**src/rtl/fm_operator_pair.sv**
```systemverilog
// Two-operator FM voice: a modulator sine offsets the carrier phase, one offset-binary
// sample per divided sample tick, produced by a fixed 4-cycle lookup pipeline.
module fm_operator_pair #(
    parameter int unsigned CLK_DIV   = 259,
    parameter int unsigned PHASE_W   = 16,
    parameter int unsigned SAMPLE_W  = 8,
    parameter int unsigned LUT_AW    = 8,
    parameter int unsigned DEPTH_W   = 8,
    parameter int unsigned MOD_SHIFT = 0
) (
    input  logic                clk_i,
    input  logic                rstn_i,
    input  logic                en_i,
    input  logic [PHASE_W-1:0]  car_freq_i,
    input  logic [PHASE_W-1:0]  mod_freq_i,
    input  logic [DEPTH_W-1:0]  depth_i,
    output logic                sample_val_o,
    output logic [SAMPLE_W-1:0] sample_data_o
);

    localparam int unsigned DIV_W = $clog2(CLK_DIV + 1);
    localparam int unsigned LUT_N = 2 ** LUT_AW;
    localparam int unsigned P_W   = SAMPLE_W + DEPTH_W + 1;
    localparam int unsigned ADR_SH = PHASE_W - LUT_AW;
    localparam logic [SAMPLE_W-1:0] MID = {1'b1, {(SAMPLE_W-1){1'b0}}};

    // round(A*sin(2*pi*k/N)) in 2^30 fixed point via quarter-wave symmetry and Taylor series
    function automatic longint sine_val(input int unsigned k);
        longint kk, n, quarter, quad, r, q, x, x2, term, sum, amp, mag;
        kk      = longint'(k);
        n       = longint'(LUT_N);
        quarter = n / 4;
        quad    = kk / quarter;
        r       = kk % quarter;
        q       = (quad == 1 || quad == 3) ? quarter - r : r;
        x       = (64'sd3373259426 * 2 * q) / n;
        x2      = (x * x) >>> 30;
        term    = x;
        sum     = x;
        for (int i = 1; i <= 6; i++) begin
            term = -((term * x2) >>> 30) / longint'((2 * i) * (2 * i + 1));
            sum  = sum + term;
        end
        amp = (longint'(1) << (SAMPLE_W - 1)) - 1;
        mag = (amp * sum + (longint'(1) << 29)) >>> 30;
        return (quad >= 2) ? -mag : mag;
    endfunction

    logic signed [SAMPLE_W-1:0] lut [LUT_N];

    for (genvar k = 0; k < LUT_N; k++) begin : g_lut
        localparam logic signed [SAMPLE_W-1:0] V = SAMPLE_W'(sine_val(k));
        assign lut[k] = V;
    end

    typedef enum logic [2:0] {IDLE, MOD_RD, SCALE, CAR_RD, OUT} state_t;

    state_t                     state_q;
    logic [DIV_W-1:0]           div_q;
    logic [PHASE_W-1:0]         car_phase_q;
    logic [PHASE_W-1:0]         mod_phase_q;
    logic [PHASE_W-1:0]         car_freq_q;
    logic [PHASE_W-1:0]         mod_freq_q;
    logic [DEPTH_W-1:0]         depth_q;
    logic signed [SAMPLE_W-1:0] m_q;
    logic [PHASE_W-1:0]         offset_q;
    logic                       tick_c;
    logic signed [P_W-1:0]      prod_c;
    logic [LUT_AW-1:0]          mod_addr_c;
    logic [LUT_AW-1:0]          car_addr_c;

    assign tick_c     = (div_q == DIV_W'(CLK_DIV));
    assign prod_c     = P_W'(m_q) * P_W'($signed({1'b0, depth_q}));
    assign mod_addr_c = LUT_AW'(mod_phase_q >> ADR_SH);
    assign car_addr_c = LUT_AW'((car_phase_q + offset_q) >> ADR_SH);

    // Divider, shadow capture and the IDLE->MOD_RD->SCALE->CAR_RD->OUT pipeline
    always_ff @(posedge clk_i or negedge rstn_i) begin
        if (!rstn_i) begin
            state_q       <= IDLE;
            div_q         <= '0;
            car_phase_q   <= '0;
            mod_phase_q   <= '0;
            car_freq_q    <= '0;
            mod_freq_q    <= '0;
            depth_q       <= '0;
            m_q           <= '0;
            offset_q      <= '0;
            sample_val_o  <= 1'b0;
            sample_data_o <= MID;
        end else begin
            div_q        <= tick_c ? '0 : div_q + DIV_W'(1);
            sample_val_o <= 1'b0;
            case (state_q)
                IDLE: begin
                    if (tick_c) begin
                        state_q <= MOD_RD;
                        if (en_i) begin
                            car_freq_q <= car_freq_i;
                            mod_freq_q <= mod_freq_i;
                            depth_q    <= depth_i;
                        end else begin
                            car_freq_q  <= '0;
                            mod_freq_q  <= '0;
                            depth_q     <= '0;
                            car_phase_q <= '0;
                            mod_phase_q <= '0;
                        end
                    end
                end
                MOD_RD: begin
                    m_q     <= lut[mod_addr_c];
                    state_q <= SCALE;
                end
                SCALE: begin
                    offset_q <= PHASE_W'(prod_c) <<< MOD_SHIFT;
                    state_q  <= CAR_RD;
                end
                CAR_RD: begin
                    sample_data_o <= lut[car_addr_c] + MID;
                    sample_val_o  <= 1'b1;
                    state_q       <= OUT;
                end
                OUT: begin
                    car_phase_q <= car_phase_q + car_freq_q;
                    mod_phase_q <= mod_phase_q + mod_freq_q;
                    state_q     <= IDLE;
                end
                default: state_q <= IDLE;
            endcase
        end
    end

endmodule
```
**config.mk**
```make
export PLATFORM = ihp-sg13g2
export DESIGN_NAME = fm_operator_pair
export DESIGN_NICKNAME = d
export VERILOG_FILES = /design/src/rtl/fm_operator_pair.sv
export SDC_FILE = /design/constraint.sdc
export NUM_CORES = 1
export LEC_CHECK = 0
export BUFFER_PORTS_ARGS = -buffer_cell sg13g2_buf_4
export CAP_MARGIN = 10
export CORE_AREA = 18 18 217 220
export CTS_CLUSTER_DIAMETER = 200
export CTS_CLUSTER_SIZE = 5
export DETAILED_ROUTE_END_ITERATION = 7
export DIE_AREA = 0 0 235 238
export HOLD_SLACK_MARGIN = 0.15
export MAX_ROUTING_LAYER = Metal4
export PLACE_DENSITY = 0.84
export SLEW_MARGIN = 20
export SYNTH_ARGS = -nofsm -noshare
export SYNTH_HDL_FRONTEND = slang
export SYNTH_SLANG_ARGS = --single-unit
```
**constraint.sdc**
```tcl
create_clock -name clk_i -period 3.2 [get_ports clk_i]
set_clock_uncertainty 0.2 [all_clocks]
set_input_delay 0.32 -clock clk_i [delete_from_list [all_inputs] [get_ports clk_i]]
set_output_delay 0.32 -clock clk_i [all_outputs]
set_load 0.05 [all_outputs]
```
==> results of run 1 <==
-- report_power, final --
part	switching (uW)	internal, uW	total (uW)
clock network	662	1490	2150
registers	0	1850	1850
logic	47.9	71.3	120
total	710	3410	4130
-- Yosys cell counts, types with 16 or more instances --
cell type,count
inv_1,48
buf_2,26
buf_1,195
a21oi_1,153
and2_1,41
dfrbpq_1,117
nand3_1,46
o21ai_1,329
or2_1,27
nand2b_1,35
a221oi_1,41
nor3_1,44
nor4_1,16
xnor2_1,102
nand2_1,349
nand3b_1,16
nand4_1,17
mux2_1,25
a22oi_1,56
nor2_1,169
xor2_1,46
a21o_1,32
-- what timing repair did --
item | CTS | global route
hold endpoints to repair | 81 | 0
pin swaps | 1 | 42
setup endpoints to repair | 1 | 12
gates resized for setup | 0 | 63
setup buffers | 3 | 36
hold buffers | 122 | 0
-- state kept, by name (all words and copies together) (netlist names) --
signal	count
mod_freq_q	16
car_freq_q	16
state_q	3
depth_q	8
sample_val_o	1
offset_q	16
sample_data_o	8
car_phase_q	16
div_q	9
m_q	8
mod_phase_q	16
-- through the flow --
| step | worst slack [ns] | utilization (%) | instance area (um^2) |
|---|---|---|---|
| detailed placement | 0.01983 | 59.74 | 23790 |
| finish | -0.06048 | 70.23 | 27960 |
| global placement | 0.1132 | 59.74 | 23790 |
| global route | -0.1595 | 70.23 | 27960 |
| CTS | 0.006780 | 68.77 | 27380 |
| floorplan | 0.3985 | - | 23430 |
-- critical path: stages (launching register included) --
cell      delay (ns)
dfrbpq_2        0.23
buf_4           0.13
buf_1           0.13
nand3b_1        0.14
a22oi_1         0.14
xnor2_1         0.15
nand2b_2        0.09
nand2_1         0.06
a21oi_1         0.11
o21ai_1         0.24
buf_1           0.16
nand2_2         0.10
a221oi_1        0.18
buf_2           0.14
nor4_2          0.05
nor4_1          0.17
o21ai_1         0.09
a221oi_1        0.23
o21ai_1         0.12
nand2_2         0.04
xnor2_1         0.09
mux2_1          0.13
-- cell families (layout without fill, tap and decap cells) --
group                  count (synthesis)  in the layout
AND/OR/NAND/NOR                      814            814
buffers and inverters                292            557
multiplexers                          25             25
flip-flops                           117            117
XOR/XNOR                             148            148
AO/OA/AOI/OAI                        611            611
-- routing by layer --
layer / up-vias / wire length, um / part of all wire (%)
Metal1: 7418 / - / -
Metal4: 0 / 10130 / 16
Metal5: - / 0 / 0
Metal3: 1619 / 25340 / 39
Metal2: 7706 / 29050 / 45
-- final cells by class --
cell class	count	share of cell area [%]
Clock buffer	49	5.380
Clock inverter	11	0.2142
Inverter	48	0.9345
Multi-Input combinational cell	1598	55.29
Sequential cell	117	20.55
Timing Repair Buffer	449	17.63
-- layout by cell type, fill, tap and decap left out, types with 11 or more instances in the layout --
| cell type | synthesis | layout |
|---|---|---|
| a21o_1 | 32 | 32 |
| a21oi_1 | 153 | 149 |
| a221oi_1 | 41 | 41 |
| a22oi_1 | 56 | 56 |
| and2_1 | 41 | 40 |
| buf_1 | 195 | 235 |
| buf_16 | 3 | 16 |
| buf_2 | 26 | 31 |
| buf_4 | 13 | 54 |
| buf_8 | 7 | 40 |
| dfrbpq_1 | 117 | 109 |
| dlygate4sd3_1 | 0 | 122 |
| inv_1 | 48 | 59 |
| mux2_1 | 25 | 25 |
| nand2_1 | 349 | 342 |
| nand2_2 | 8 | 15 |
| nand2b_1 | 35 | 33 |
| nand3_1 | 46 | 46 |
| nand3b_1 | 16 | 16 |
| nand4_1 | 17 | 17 |
| nor2_1 | 169 | 165 |
| nor2b_1 | 13 | 12 |
| nor3_1 | 44 | 40 |
| nor4_1 | 16 | 11 |
| o21ai_1 | 329 | 329 |
| or2_1 | 27 | 26 |
| or3_1 | 14 | 14 |
| xnor2_1 | 102 | 102 |
| xor2_1 | 46 | 46 |
-- how the worst max path moves through the flow --
stage,slack (ns),cells after the start,end,start
floorplan,0.40,20,offset_q[14],m_q[2]
global placement,0.11,19,sample_data_o[5],car_phase_q[0]
detailed placement,0.02,18,offset_q[14],m_q[4]
CTS,0.007,18,offset_q[14],m_q[4]
global route,-0.16,20,offset_q[14],m_q[2]
finish,-0.06,21,offset_q[14],depth_q[2]
==> flow_summary.toml, run 1 <==
[logic_synthesis]
ys_ff_latch = 117
yosys.cell_types.count = 35
syn_nets = 2050
synth_top_flop_cell = "dfrbpq_1"
synth.top_cell.area_share_pct = 24.47
synth_comb_area_leader = "simple AND/OR/NAND/NOR gates"
synth_top_area_cell = "dfrbpq_1"
ys.warnings.count = 1
synth.avg_cell_area_um2 = 11.67
synthTopCellsByArea = "dfrbpq_1 24%, o21ai_1 13%, nand2_1 11%"
synth_simple_gate_area_share_pct = 28.64
synth-seq-area-share_pct = 24.47
synthCells = 2007
syn_area_um2 = 23430
synth_compound_area_share_pct = 25.53
synth.area.mux_share_pct = 1.936
yosys.area_share.xor_xnor_pct = 9.170

[cells_and_area]
fill_cells = 1761
finalNetCount = 2306
drive_gt1_share_pct = 8.363
diodes = 0
fin_cells = 2272
regArea_um2 = 5746
multiInputGateArea_um2 = 15460
area_growth_pct = 19.33

[floorplanning]
rows = 53
coreArea_um2 = 39810
initial_core_util_pct = 58.85
die_w_um = 235
die_h_um = 238
ioPinCount = 52
tap_cells = 0
dieArea_um2 = 55930

[detailed_routing]
viasPerCell = 7.369
drc_errors = 0
wl_per_cell_um = 28.40
antenna_left = 0
drtIter0Drc = 1893
vias = 16740
routed_wl_mm = 64.53
dr.pass1.iters = 5

[global_route]
use_metal4_pct = 1.785
grt_use_total_pct = 19.66
grt_pass1_wl_mm = 98.29
grt_antenna_before_repair = 0
use_metal3_pct = 19.65
first_global_vias = 15000
grt_max_degree = 17
grt-busiest-layer = "Metal2"
grt-ovfl-total = 0
metal2_usage_pct = 37.54

[setup_path]
cp.arrival_ns = 3.30
r2r_setup_slack_ns = -0.06
worstPathRequired_ns = 3.24
worstSetupPathType = "reg2reg"
crit_fanout = 8
endpoint_kind = "register"
r2r-end = "offset_q[14]"
start_kind = "register"
ff2ff_path_depth = 21
worst_r2r_startpoint = "depth_q[2]"

[sta]
fmax_mhz = 306.7
slew_viol_final = 0
tightest_slew_ns = 0.5553
max-slew-margin-rel_pct = 77.85
fin_tns_setup_ns = -0.06048
final-hold-violation-count = 0
worst_slack_ns = -0.06048
drv_fanout = 1
period_minus_slack_ns = 3.260
rsz0062_at_grt = "true"
setup_viol = 1
fin_crit_sh_pct = 101.9
holdWs_ns = 0.1519

[power_and_ir_drop]
irDropWorstVdd_mv = 6.392
leakagePower_uw = 0.9882
power.total_uw = 4125
powerDensity_nw_per_um2 = 147.5

[placement]
hpwl_mm = 39.46
port_buffers = 51
gp_congestion = 0.6879
dp.cells = 2051

[hold_path]
hold_path_class = "reg2reg"
hp-start = "depth_q[4]"
holdPathStages = 2
holdPathEnd = "depth_q[4]"

[clocking]
ctsLongestPathBuffers = 3
clkTransAtPathRegs_ns = 0.03
cts_buffers = 49
cts-root-buf = "buf_8"
clock-sinks = 117
clk_latency_ns = 0.38
h-tree-depth = 5
cts_tree = "built"

[run]
cap_violations = 0

[outcome]
violations = "max-fanout violations, negative setup slack"
status = "finished, violations left"
Note: power is estimated with default switching activity, not from simulation.
==> inputs of run 2 (changes only) <==
--- a/config.mk
+++ b/config.mk
@@ -7,14 +7,14 @@
 export LEC_CHECK = 0
 export BUFFER_PORTS_ARGS = -buffer_cell sg13g2_buf_4
 export CAP_MARGIN = 10
-export CORE_AREA = 18 18 217 220
+export CORE_AREA = 18 18 248 251
 export CTS_CLUSTER_DIAMETER = 200
 export CTS_CLUSTER_SIZE = 5
 export DETAILED_ROUTE_END_ITERATION = 7
-export DIE_AREA = 0 0 235 238
+export DIE_AREA = 0 0 266 269
 export HOLD_SLACK_MARGIN = 0.15
 export MAX_ROUTING_LAYER = Metal4
-export PLACE_DENSITY = 0.84
+export PLACE_DENSITY = 0.67
 export SLEW_MARGIN = 20
 export SYNTH_ARGS = -nofsm -noshare
 export SYNTH_HDL_FRONTEND = slang
==> run 2 against run 1 <==
Compared with the run above: the flow finishes with violations (max-fanout violations); first-iteration DRC count down 31%; non-clock buffer count down 18; total power down 0.73%; clock power about the same; setup slack better by 0.13 ns; routed wire length down 14%; combinational power down 6%; critical path depth down 2; die area up 28%; count of clock-buffer cells in the layout unchanged.
==> flow_summary.toml, run 2 (same netlist as run 1, synthesis figures left out) <==
[detailed_routing]
dr.pass1.iters = 5
metal2Wirelength_mm = 27.49
viasPerCell = 6.618
wl_per_cell_um = 24.49
antenna_left = 0
routed.top_layer = "Metal4"
drc_errors = 0
metal3_length_mm = 23.53
vias = 14920
route.metal4.wl_mm = 4.190
drtIter0Drc = 1310
routed_wl_mm = 55.21

[setup_path]
start_kind = "register"
r2r_setup_slack_ns = 0.07
worst_r2r_startpoint = "m_q[2]"
cp.arrival_ns = 3.17
ff2ff_path_depth = 19
r2r-end = "offset_q[14]"
worstPathRequired_ns = 3.25
endpoint_kind = "register"
crit_fanout = 6
worstSetupPathType = "reg2reg"

[floorplanning]
die_h_um = 269
dieArea_um2 = 71550
tap_cells = 0
ioPinCount = 52
coreArea_um2 = 52900
initial_core_util_pct = 44.29
rows = 61
die_w_um = 266

[placement]
hpwl_mm = 40.73
gp_congestion = 0.6949
port_buffers = 51
placed_cell_area_um2 = 23860

[power_and_ir_drop]
powerDensity_nw_per_um2 = 148.6
leakagePower_uw = 1.746
power.total_uw = 4095
irDropWorstVdd_mv = 6.085

[global_route]
grt_antenna_before_repair = 0
grt_pass1_wl_mm = 88.91
grt_use_total_pct = 13.78
first_global_vias = 14370
grt-ovfl-total = 0
grt_max_degree = 17

[clocking]
clk_latency_ns = 0.38
ctsLongestPathBuffers = 3
clock-sinks = 117
cts-root-buf = "buf_8"
cts_buffers = 49
clkTransAtPathRegs_ns = 0.03
h-tree-depth = 5
cts_tree = "built"

[cells_and_area]
finalNetCount = 2288
fin_area_um2 = 27550
final_common_cell = "nand2_1"
drive_gt1_share_pct = 5.945
area_growth_pct = 17.60
final_cell_mix = "349 x nand2_1, 329 x o21ai_1, 240 x buf_1, 168 x nor2_1, 153 x a21oi_1"
post-route-util_pct = 52.08
diodes = 0

[sta]
fin_tns_setup_ns = 0
fin_crit_sh_pct = 97.71
holdWs_ns = 0.1542
setup_viol = 0
slew_viol_final = 0
tightest_slew_ns = 0.4727
max-slew-margin-rel_pct = 81.15
rsz0062_at_grt = "true"
fmax_mhz = 319.8
period_minus_slack_ns = 3.127
drv_fanout = 1
final-hold-violation-count = 0

[outcome]
status = "finished, violations left"
violations = "max-fanout violations"

[run]
cap_violations = 0

[hold_path]
hold_path_class = "reg2reg"
holdPathEnd = "car_freq_q[13]"
holdPathStages = 2
hp-start = "car_freq_q[13]"
-- run 2: cell count changes in the layout (fill, tap and decap cells not counted), moves of 4 or more --
cell	delta
a21oi_1	+4
nand2_1	+7
nor3_1	+4
a21oi_2	-4
buf_2	-16
nor3_2	-4
dfrbpq_2	-8
nor4_1	+4
dfrbpq_1	+8
nor4_2	-4
buf_1	+5
nand2_2	-7
-- run 2: metrics by stage --
stage	setup slack, ns	cells
2_1_floorplan	0.3985	2007
3_3_place_gp	0.02871	2056
3_5_place_dp	0.07451	2056
4_1_cts	0.04085	2236
5_1_grt	-0.1579	2254
6_report	0.07327	2254
-- run 2: report_power, final --
part	total [uW]	switching (uW)	internal, uW
registers	1850	0	1850
logic	113	43.0	70.1
clock network	2130	638	1490
-- run 2: worst max path at each step --
stage / from / end / slack (ns)
final: m_q[2] / offset_q[14] / 0.07
after global routing: m_q[2] / offset_q[14] / -0.16
after CTS: m_q[2] / offset_q[14] / 0.04
after detailed placement: m_q[2] / offset_q[14] / 0.07
after global placement: offset_q[0] / sample_data_o[2] / 0.03
after floorplan: m_q[2] / offset_q[14] / 0.40
-- run 2: critical path, stage by stage, from the launching register on --
cell,delay [ns]
dfrbpq_1,0.25
buf_1,0.13
nand2_1,0.07
xnor2_1,0.11
xnor2_1,0.14
xnor2_1,0.16
o21ai_1,0.16
nand3_1,0.19
a21oi_1,0.17
o21ai_1,0.17
a221oi_1,0.21
buf_2,0.14
nor4_1,0.06
nor4_1,0.18
o21ai_1,0.09
a221oi_1,0.21
nand2_1,0.12
nand2_2,0.05
xnor2_1,0.08
mux2_1,0.11
-- run 2: timing repair --
item | in CTS | in global routing
setup endpoints to repair | 0 | 10
resized for setup | 0 | 3
hold buffers | 120 | 0
endpoints found under the hold margin | 83 | 0
setup buffers | 0 | 18
-- run 2: per-layer routing --
layer | up-vias | global-route usage (%)
Metal5 | - | -
Metal4 | 0 | 0.6271
Metal3 | 728 | 15.35
Metal2 | 6814 | 24.99
Metal1 | 7374 | -
-- run 2: final cells by class --
class | instances | area [um^2]
Inverter | 48 | 261.3
Fill cell | 3160 | 25350
Clock buffer | 49 | 1504
Timing Repair Buffer | 431 | 4687
Clock inverter | 11 | 59.88
Multi-Input combinational cell | 1598 | 15310
Sequential cell | 117 | 5732
